`src/rtl/y_demux4_router_pkg.sv`:
```
// Shared constants for the 1-to-4 demux router.
// Channel count, select width and default counter width.
package y_demux4_router_pkg;

  localparam int CH_COUNT  = 4;
  localparam int SEL_W     = 2;
  localparam int CNT_W_DEF = 8;

endpackage

```
`src/rtl/y_chan_reg.sv`:
```
// One-entry valid/ready holding register with routed-word counter.
// Ports: clk, rst_n, load/in_data in; out_ready in; out_data/out_valid/out_cnt out.
module y_chan_reg #(
  parameter int SIZE  = 32,
  parameter int CNT_W = 8
) (
  input  logic             clk,
  input  logic             rst_n,
  input  logic             load,
  input  logic [SIZE-1:0]  in_data,
  input  logic             out_ready,
  output logic [SIZE-1:0]  out_data,
  output logic             out_valid,
  output logic [CNT_W-1:0] out_cnt
);

  logic drain;

  assign drain = out_valid & out_ready;

  // load wins over drain so a word can
  // replace the drained one on the same edge
  always_ff @(posedge clk or negedge rst_n) begin
    if (!rst_n) begin
      out_data  <= '0;
      out_valid <= 1'b0;
    end else if (load) begin
      out_data  <= in_data;
      out_valid <= 1'b1;
    end else if (drain) begin
      out_valid <= 1'b0;
    end
  end

  // wraps modulo 2^CNT_W
  always_ff @(posedge clk or negedge rst_n) begin
    if (!rst_n) begin
      out_cnt <= '0;
    end else if (load) begin
      out_cnt <= out_cnt + CNT_W'(1);
    end
  end

endmodule

```
`src/rtl/y_demux4_router.sv`:
```
// Registered 1-to-4 demux router with per-channel valid/ready and counters.
// Ports: in_data/in_sel/in_valid/in_ready upstream; out_* flattened per channel.
module y_demux4_router
  import y_demux4_router_pkg::*;
#(
  parameter int SIZE  = 32,
  parameter int CNT_W = CNT_W_DEF
) (
  input  logic                      clk,
  input  logic                      rst_n,
  input  logic [SIZE-1:0]           in_data,
  input  logic [SEL_W-1:0]          in_sel,
  input  logic                      in_valid,
  output logic                      in_ready,
  output logic [CH_COUNT*SIZE-1:0]  out_data,
  output logic [CH_COUNT-1:0]       out_valid,
  input  logic [CH_COUNT-1:0]       out_ready,
  output logic [CH_COUNT*CNT_W-1:0] out_cnt
);

  logic                sel_free;
  logic                accept;
  logic [CH_COUNT-1:0] load;

  // only the addressed channel can stall the input
  assign sel_free = ~out_valid[in_sel] | out_ready[in_sel];
  assign in_ready = rst_n & sel_free;
  assign accept   = in_valid & in_ready;

  always_comb begin
    load = '0;
    unique case (in_sel)
      2'd0: load[0] = accept;
      2'd1: load[1] = accept;
      2'd2: load[2] = accept;
      2'd3: load[3] = accept;
      default: load = '0;
    endcase
  end

  for (genvar k = 0; k < CH_COUNT; k++) begin : g_ch
    y_chan_reg #(
      .SIZE  (SIZE),
      .CNT_W (CNT_W)
    ) u_ch (
      .clk       (clk),
      .rst_n     (rst_n),
      .load      (load[k]),
      .in_data   (in_data),
      .out_ready (out_ready[k]),
      .out_data  (out_data[k*SIZE +: SIZE]),
      .out_valid (out_valid[k]),
      .out_cnt   (out_cnt[k*CNT_W +: CNT_W])
    );
  end

endmodule

```
`config.mk`:
```
export PLATFORM = ihp-sg13g2
export DESIGN_NAME = y_demux4_router
export DESIGN_NICKNAME = d
export VERILOG_FILES = /design/src/rtl/y_demux4_router_pkg.sv /design/src/rtl/y_chan_reg.sv /design/src/rtl/y_demux4_router.sv
export SDC_FILE = /design/constraint.sdc
export NUM_CORES = 1
export LEC_CHECK = 0
export ABC_AREA = 0
export BUFFER_PORTS_ARGS = -buffer_cell sg13g2_buf_2
export CELL_PAD_IN_SITES_DETAIL_PLACEMENT = 0
export CELL_PAD_IN_SITES_GLOBAL_PLACEMENT = 1
export CORE_UTILIZATION = 35
export DETAILED_ROUTE_END_ITERATION = 8
export PLACE_DENSITY = 0.65
export SYNTH_ARGS = -nofsm -noshare
export SYNTH_HDL_FRONTEND = slang
export SYNTH_SLANG_ARGS = --single-unit
export TNS_END_PERCENT = 30
```
`constraint.sdc`:
```
create_clock -name clk -period 1.8 [get_ports clk]
set_input_delay 0.36 -clock clk [delete_from_list [all_inputs] [get_ports clk]]
set_output_delay 0.36 -clock clk [all_outputs]
set_load 0.01 [all_outputs]
```
==> metrics.md, run 1 <==
| Metric | Value |
|---|---|
| Outcome | finished, violations left |
| RSZ-0062 raised after global routing | no |
| Max-slew violation count | 0 |
| FMAX | 639 MHz |
| Hold_buf cts | 0 |
| Metal3 routed WL | 11600 µm |
| Post-CTS sizing | 0 |
| Final period utilization | 86.9% |
| Hold Crit Depth | 2 |
| Fillers | 1841 |
| CTS tree | built |
| Die footprint | 0.0476 mm² |
| Post-Syn Instances | 418 |
| Routed Antenna Nets | 0 |
| Dpl hpwl | 20100 µm |
| Seq cells post-synth | 164 |
| Initial Util | 35.5% |
| GRT Util Overall | 7.25% |
| Library cells used by synthesis | 22 |
| Worst hold path type | in -> reg |
| Die span in x | 218 µm |
| Synthesized area | 0.0117 mm² |
| Num CTS Buffers | 49 |
| Crit path time final | 1560 ps |
| Area Overhead vs Synth | 31.2% |
| Syn nets | 459 |
| Slowest Stage Delay on Critical Path | 280 ps |
| Placer congestion estimate | 0.554 |
| Crit Path Class | reg -> out |
| P_leak | 1240 nW |
| Metal4 WL | 154 µm |
| Final Setup Violations | 0 |
| N_taps | 0 |
| Reg clk slew, reported paths | 30 ps |
| Leading area contributor after synthesis | dfrbpq_1 |
| Crit Path Max Fanout | 6 |
| Skew-Pair Late Insertion Delay | 370 ps |
| Overall power | 11.6 mW |
| Peak VDD IR | 0.00929 V |
| CP cell instances | nand2b_1, mux4_1, and2_1, buf_2 |
| Yosys top cell area share | 68.5% |
| Reg-to-Reg Start | g_ch[1].u_ch.out_valid |
| Setup bufs post-CTS | 0 |
| Routed vias/inst | 5.75 |
| Post-layout util | 46.5% |
| Clk buf depth | 3 |
| Final Hold Viols | 0 |
| Commonest cells in the netlist | 164 x dfrbpq_1, 128 x mux2_1, 27 x xnor2_1 |
| TritonRoute pass-1 iters | 4 |
| Max Cap Viol | 0 |
| Ys flop type | dfrbpq_1 |
| Global-route wire length before repair | 37900 µm |
| Die H | 218 µm |
| Synth top area cells | dfrbpq_1 68%, mux2_1 20%, xnor2_1 3.3%, nand4_1 1.2%, buf_2 1.0% |
| Vias in the first global route | 4739 |
| Row Count | 48 |
| Worst-Margin Slew | 347 ps |
| Avg Cell Area, Syn | 28.1 µm² |
| Startpoint Class | register |
| Buffers on Ports | 205 |
| Final net count | 748 |
| Root Driver | buf_8 |
| Yosys Warn Count | 1 |
| Residual DRC | 0 |
| Hold Crit Start | in_data[16] |
| Vias | 4080 |
| Post-Route WL | 25700 µm |
| Share of cells above drive strength 1 | 37.9% |
| Failing checks | fanout limit |
| H-tree depth | 5 |
| Top-count cell post-synth | dfrbpq_1 |
| CP startpoint | g_ch[1].u_ch.out_valid |
| Critical Path RT | 1440 ps |
| CP endpoint kind | output pin |
| Largest net degree at the start of global routing | 17 |
| Core area | 0.0331 mm² |
| Metal2 Wirelength | 13900 µm |
| CTS Sinks | 164 |
| Initial antenna violation count | 0 |
| 1st-iter DRT viols | 177 |
| Clk_skew | 4.68 ps |
| Overflow after GRT | 0 |
| Ports | 206 |
| Worst hold margin | 205 ps |
| Power density of the placed cells | 753 mW/mm² |
| Seq/Total Area, Yosys | 68.5% |
| Crit-path slowest cell | mux4_1 |
| Setup TNS | 0 ps |
| Max-fanout violation count | 1 |
| Worst slew margin | 86.1% |
| Reg2Reg Depth | 5 |
| WP data arrival | 1200 ps |
| WL/cell | 36.3 µm |
| # diodes | 0 |
## flip-flops by register name, indices dropped and copies added (netlist names)
register,flops
g_ch.u_ch.out_data,128
g_ch.u_ch.out_valid,4
g_ch.u_ch.out_cnt,32
## cell type report
| cell class | count | area, µm² | share of cell area, % |
|---|---|---|---|
| flip-flops and latches | 164 | 8030 | 52.2 |
| multi-input cells | 226 | 3460 | 22.4 |
| repair buffers | 264 | 2370 | 15.4 |
| clock buffers | 49 | 1500 | 9.77 |
| clock inverters | 4 | 21.8 | 0.141 |
| inverters | 2 | 10.9 | 0.0707 |
## cells in the final DEF (no fill, tap or decap)
| cell type | count |
|---|---|
| nand2b_1 | 4 |
| and2_1 | 8 |
| nand2_1 | 13 |
| nor4_2 | 1 |
| dfrbpq_1 | 164 |
| and4_1 | 1 |
| o21ai_1 | 1 |
| nor3_1 | 4 |
| xnor2_1 | 27 |
| nand4_1 | 13 |
| inv_1 | 6 |
| buf_2 | 212 |
| buf_1 | 46 |
| buf_16 | 16 |
| mux2_1 | 128 |
| buf_8 | 36 |
| nand2b_2 | 1 |
| buf_4 | 3 |
| mux4_1 | 1 |
| nand3_1 | 8 |
| and3_1 | 6 |
| nor2b_1 | 3 |
| xor2_1 | 5 |
| nor2_1 | 2 |
## worst paths after layout
| check | end | slack [ps] |
|---|---|---|
| worst max-delay path | in_ready | 240 |
| worst min-delay path | g_ch[3].u_ch.out_data[16] | 210 |
| worst max register to register | g_ch[1].u_ch.out_data[0] | 600 |
| worst min register to register | g_ch[1].u_ch.out_cnt[7] | 280 |
| max in group asynchronous | g_ch[3].u_ch.out_data[6] | 610 |
| min in group asynchronous | g_ch[0].u_ch.out_cnt[2] | 260 |
## metal layers
metal	track usage, %	vias to the layer above	part of all wire, %
Metal2	17.9	1899	54
Metal4	0	0	0.60
Metal3	11.8	12	45
Metal5	0	-	0
Metal1	-	2169	-
## cells by family after synthesis
logic type | share of synthesized area (%)
AO/OA/AOI/OAI | 0.0773
XOR/XNOR | 3.96
buffers and inverters | 2.09
flip-flops | 68.5
multiplexers | 20.1
AND/OR/NAND/NOR | 5.30
## worst max-delay path, delay by kind of cell, from the launching register on
kind                   cells  cell delay [ps]
and+or+nand+nor            2              220
DFF                        1              240
muxes                      1              280
buffers and inverters      1               90
## power breakdown
part	internal, mW	switching [mW]
sequential	5.96	0.355
combinational	0.810	0.637
clock	2.64	1.20
total	9.41	2.19
## through the flow
step / setup slack [ps] / cell area, µm² / instances
6_report: 236 / 15400 / 709
3_5_place_dp: 199 / 13900 / 656
4_1_cts: 198 / 15400 / 709
3_3_place_gp: 207 / 13900 / 656
5_1_grt: 135 / 15400 / 709
2_1_floorplan: 467 / 11700 / 418
(Power assumes the default switching activity.)
==> inputs of run 2 (changes only) <==
--- a/config.mk
+++ b/config.mk
@@ -11,6 +11,7 @@
 export CELL_PAD_IN_SITES_GLOBAL_PLACEMENT = 1
 export CORE_UTILIZATION = 35
 export DETAILED_ROUTE_END_ITERATION = 8
+export MAX_ROUTING_LAYER = Metal4
 export PLACE_DENSITY = 0.65
 export SYNTH_ARGS = -nofsm -noshare
 export SYNTH_HDL_FRONTEND = slang
==> run 2 against run 1 <==
  * The run still ends with fanout limit unresolved
  * Non-clock buffer count did not move
  * Worst hold slack barely moved
  * Critical path depth did not move
  * Maximum frequency fell by 0.18%
  * Setup slack got worse by 2.8 ps
  * Combinational power barely moved
  * Total power barely moved
  * Count of clock-buffer cells in the layout did not move
  * Flip-flop and latch count did not move
  * Cell area did not move
==> metrics.md, run 2 (synthesized netlist as in run 1, its figures left out) <==
| Metric | Value |
|---|---|
| CTS tree | built |
| Setup TNS | 0 ps |
| Finished Cell Area | 0.0154 mm² |
| Max-fanout violation count | 1 |
| Worst slew margin | 86.8% |
| GRT Util Overall | 10.1% |
| Final period utilization | 87.1% |
| Vias | 4088 |
| 1st-iter DRT viols | 162 |
| Most common cell after layout, fill and taps aside | buf_2 |
| Footprint of the multi-input gates | 0.00346 mm² |
| TritonRoute pass-1 iters | 4 |
| Vias in the first global route | 4758 |
| Overall power | 11.6 mW |
| Peak VDD IR | 0.00931 V |
| Clk_skew | 3.10 ps |
| Overflow after GRT | 0 |
| RSZ-0062 raised after global routing | no |
| Final net count | 748 |
| Area after DPL | 0.0139 mm² |
| Post-Route WL | 25700 µm |
| Final Setup Violations | 0 |
| Crit path time final | 1570 ps |
| Initial Util | 35.5% |
| Max Cap Viol | 0 |
| Failing checks | fanout limit |
| GR Util Metal2 | 18.0% |
| WL/cell | 36.3 µm |
| Core area | 0.0331 mm² |
| Skew-Pair Late Insertion Delay | 370 ps |
| Fillers | 1841 |
| Die H | 218 µm |
| Worst hold path type | in -> reg |
| CTS Sinks | 164 |
| Buffers on Ports | 205 |
| Area Overhead vs Synth | 31.2% |
| Final Hold Viols | 0 |
| Max reg flops | 128 |
| WP data arrival | 1210 ps |
| # diodes | 0 |
| Placer congestion estimate | 0.693 |
| Post-CTS sizing | 0 |
| Num CTS Buffers | 49 |
| P_leak | 1240 nW |
| Hold_buf cts | 0 |
| Largest net degree at the start of global routing | 17 |
| Clk buf depth | 3 |
| Outcome | finished, violations left |
| Commonest cells after routing, fill and taps aside | 212 x buf_2, 164 x dfrbpq_1, 128 x mux2_1 |
| Startpoint Class | register |
| Power density of the placed cells | 753 mW/mm² |
| GR Util Metal4 | 0% |
| Busiest grt layer | Metal2 |
| Die footprint | 0.0476 mm² |
| Crit Path Class | reg -> out |
| Share of cells above drive strength 1 | 37.9% |
| Setup bufs post-CTS | 0 |
| Residual DRC | 0 |
| Worst-Margin Slew | 330 ps |
| Ports | 206 |
| Routed Antenna Nets | 0 |
| Crit Path Max Fanout | 6 |
| Largest registers | g_ch.u_ch.out_data (128), g_ch.u_ch.out_cnt (32), g_ch.u_ch.out_valid (4) |
| FMAX | 638 MHz |
| Max-slew violation count | 0 |
| Critical Path RT | 1440 ps |
| H-tree depth | 5 |
| Metal3 Use GR | 11.7% |
| Seq. cell area | 0.00803 mm² |
| Initial antenna violation count | 0 |
| Reg clk slew, reported paths | 30 ps |
| Routed vias/inst | 5.77 |
| Global-route wire length before repair | 38000 µm |
| Post-layout util | 46.5% |
| Dpl hpwl | 20100 µm |
| CP endpoint kind | output pin |
| N_taps | 0 |
| Root Driver | buf_8 |
| Die span in x | 218 µm |
| Row Count | 48 |
| Top reg by flops | g_ch.u_ch.out_data |
-- run 2: cell counts in the layout (fill, tap and decap cells not counted) --
Identical to the previous run, type by type.
-- run 2: where the power goes --
group | switching (mW) | internal (mW)
clock | 1.19 | 2.64
sequential | 0.353 | 5.96
combinational | 0.640 | 0.810
-- run 2: per-layer routing --
| layer | part of all wire [%] | wire [µm] |
|---|---|---|
| Metal2 | 54 | 13900 |
| Metal3 | 45 | 11600 |
| Metal4 | 0.70 | 181 |
| Metal5 | 0 | 0 |
-- run 2: stage by stage --
stage	setup slack (ps)	std cells	hold WS, ps
2_1_floorplan	467	418	281
3_3_place_gp	207	656	267
4_1_cts	198	709	174
3_5_place_dp	199	656	273
6_report	233	709	206
5_1_grt	135	709	167
-- run 2: critical path, stage by stage, from the launching register on --
cell,delay (ps)
dfrbpq_1,240
nand2b_1,100
mux4_1,280
and2_1,120
buf_2,90
-- run 2: final cells by class --
cell class	instances	share of cell area, %
Clock buffer	49	9.77
Clock inverter	4	0.141
Inverter	2	0.0707
Multi-Input combinational cell	226	22.4
Sequential cell	164	52.2
Timing Repair Buffer	264	15.4
-- run 2: path summary, 6_finish.rpt --
| check | slack (ps) | depth (start not counted) | end | start |
|---|---|---|---|---|
| max | 230 | 4 | in_ready | g_ch[1].u_ch.out_valid |
| min | 210 | 2 | g_ch[3].u_ch.out_data[16] | in_data[16] |
| max reg2reg | 590 | 5 | g_ch[1].u_ch.out_data[7] | g_ch[1].u_ch.out_valid |
| min reg2reg | 280 | 1 | g_ch[1].u_ch.out_cnt[7] | g_ch[1].u_ch.out_cnt[7] |
| max in group asynchronous | 610 | 5 | g_ch[3].u_ch.out_data[6] | rst_n |
| min in group asynchronous | 250 | 1 | g_ch[0].u_ch.out_cnt[2] | rst_n |
==> inputs of run 3 (changes only) <==
--- a/config.mk
+++ b/config.mk
@@ -13,6 +13,7 @@
 export DETAILED_ROUTE_END_ITERATION = 8
 export MAX_ROUTING_LAYER = Metal4
 export PLACE_DENSITY = 0.65
+export RECOVER_POWER = 50
 export SYNTH_ARGS = -nofsm -noshare
 export SYNTH_HDL_FRONTEND = slang
 export SYNTH_SLANG_ARGS = --single-unit
==> constraint.sdc (replaced) <==
create_clock -name clk -period 1.83 [get_ports clk]
set_input_delay 0.366 -clock clk [delete_from_list [all_inputs] [get_ports clk]]
set_output_delay 0.366 -clock clk [all_outputs]
set_load 0.01 [all_outputs]
==> run 3 against run 2 <==
  * The run still ends with fanout limit unresolved
  * Global-route usage decreased by 0.17 points
  * Highest routed layer unchanged
  * Core utilization shrank 0.71 points
  * Sequential share of layout area increased by 0.81 points
  * Clock power fell by 2%
  * Critical endpoint unchanged
  * Clock skew is 0.88 ps higher
  * Total power shrank 2.5%
  * Die area did not move
  * Setup slack better by 38 ps
  * Largest cell class unchanged
  * Worst hold slack better by 4.7 ps
  * Largest power group unchanged
  * Critical path depth is the same
  * First-iteration DRC count down 6.2%
==> metrics.md, run 3 (synthesized netlist as in run 1, its figures left out) <==
| Metric | Value |
|---|---|
| Startpoint Class | register |
| Area Overhead vs Synth | 29.2% |
| Hold Crit Start | in_data[23] |
| Worst slew margin | 79.8% |
| Slowest Stage Delay on Critical Path | 300 ps |
| Footprint of the multi-input gates | 0.00345 mm² |
| WP data arrival | 1190 ps |
| Post-Route WL | 25200 µm |
| Top reg by flops | g_ch.u_ch.out_data |
| Initial Util | 35.5% |
| Row Count | 48 |
| Num CTS Buffers | 49 |
| GRT Util Overall | 9.88% |
| Max-slew violation count | 0 |
| Crit Path Class | reg -> out |
| Reg clk slew, reported paths | 30 ps |
| Max-fanout violation count | 1 |
| Largest net degree at the start of global routing | 17 |
| Reg2Reg Depth | 5 |
| Area after DPL | 0.0138 mm² |
| RSZ-0062 raised after global routing | no |
| N_taps | 0 |
| Reg-to-Reg Start | g_ch[0].u_ch.out_valid |
| Setup TNS | 0 ps |
| Share of cells above drive strength 1 | 26.8% |
| Final Hold Viols | 0 |
| P_leak | 1240 nW |
| Die footprint | 0.0476 mm² |
| Max reg flops | 128 |
| Finished Cell Area | 0.0152 mm² |
| Initial antenna violation count | 0 |
| Clock share of power | 33.3% |
| Power density of the placed cells | 746 mW/mm² |
| Critical Path RT | 1460 ps |
| Placer congestion estimate | 0.677 |
| Worst-Margin Slew | 506 ps |
| Routed vias/inst | 5.84 |
| Hold Crit Depth | 2 |
| Ports | 206 |
| # diodes | 0 |
| Logic pwr share | 11.9% |
| Seq. cell area | 0.00803 mm² |
| Commonest cells after routing, fill and taps aside | 164 x dfrbpq_1, 139 x buf_2, 128 x mux2_1 |
| FMAX | 642 MHz |
| CTS tree | built |
| Final Setup Violations | 0 |
| Final period utilization | 85.2% |
| CP endpoint kind | output pin |
| Dpl hpwl | 20000 µm |
| Outcome | finished, violations left |
| 1st-iter DRT viols | 152 |
| Internal power | 9.18 mW |
| Global-route wire length before repair | 37400 µm |
| Setup bufs post-CTS | 0 |
| Overflow after GRT | 0 |
| R2r endpoint | g_ch[0].u_ch.out_data[19] |
| Crit path time final | 1560 ps |
| Sequential power share | 54.8% |
| Vias | 4121 |
| Crit Path Max Fanout | 8 |
| WL/cell | 35.7 µm |
| Worst hold path type | in -> reg |
| CTS Sinks | 164 |
| Routed Antenna Nets | 0 |
| H-tree depth | 5 |
| Vias in the first global route | 4697 |
| CP cell instances | nand2b_1, mux4_1, and2_1, buf_2 |
| Most common cell after layout, fill and taps aside | dfrbpq_1 |
| Crit-path slowest cell | mux4_1 |
| Final net count | 745 |
| Fillers | 1887 |
| Hold Path Sink | g_ch[1].u_ch.out_data[23] |
| Max Cap Viol | 0 |
| Residual DRC | 0 |
| Root Driver | buf_8 |
| Switching Fraction | 18.8% |
| Post-CTS sizing | 0 |
| Core area | 0.0331 mm² |
| Die span in x | 218 µm |
| Die H | 218 µm |
| Peak VDD IR | 0.00652 V |
| Clk buf depth | 3 |
| TritonRoute pass-1 iters | 4 |
| Largest registers | g_ch.u_ch.out_data (128), g_ch.u_ch.out_cnt (32), g_ch.u_ch.out_valid (4) |
| Failing checks | fanout limit |
| Buffers on Ports | 205 |
| Skew-Pair Late Insertion Delay | 370 ps |
| R2r setup slk | 510 ps |
| Clk_skew | 3.99 ps |
| Hold_buf cts | 0 |
| P_sw | 2.12 mW |
==> run 3: power groups by stage <==
stage	registers [mW]	logic [mW]	clock network, mW
after CTS	6.22	1.46	3.81
after global routing	6.28	1.47	3.97
final	6.20	1.35	3.76
after floorplan	6.30	0.462	0
after detailed placement	6.24	1.46	0
after global placement	6.25	1.44	0
==> run 3: critical path, delay by kind of cell (launching register included) <==
family	cells	cell delay, ps
and+or+nand+nor	2	220
muxes	1	300
buffers and inverters	1	90
DFF	1	210
==> run 3: worst max-delay path by stage <==
| stage | cells past startpoint | startpoint | endpoint |
|---|---|---|---|
| after floorplan | 5 | out_ready[0] | in_ready |
| after global routing | 4 | g_ch[0].u_ch.out_valid | in_ready |
| after global placement | 6 | in_sel[1] | g_ch[2].u_ch.out_data[28] |
| final | 4 | g_ch[1].u_ch.out_valid | in_ready |
| after CTS | 4 | g_ch[1].u_ch.out_valid | in_ready |
| after detailed placement | 6 | in_sel[1] | g_ch[2].u_ch.out_data[15] |
==> run 3: final cells by class <==
cell class | count | area share [%]
clock inverter | 4 | 0.144
inverter | 2 | 0.0718
clock buffer | 49 | 9.92
multi-input combinational | 226 | 22.7
timing repair buffer | 261 | 14.2
sequential | 164 | 53.0
==> run 3: metal layers <==
metal | wire length [µm] | vias to the layer above | GRT usage [%]
Metal1 | - | 2171 | -
Metal2 | 13800 | 1926 | 17.9
Metal3 | 11300 | 24 | 11.3
Metal4 | 181 | 0 | 0
Metal5 | 0 | - | -
==> run 3: metrics by stage <==
step           power [mW]  hold WS, ps  setup WS (ps)  std cells  utilization [%]
4_1_cts              11.5          182            226        706             46.4
3_3_place_gp         7.69          267            292        653             41.7
3_5_place_dp         7.71          280            284        653             41.7
5_1_grt              11.7          176            167        706             45.8
2_1_floorplan        6.77          281            485        418                -
6_report             11.3          210            271        706             45.8
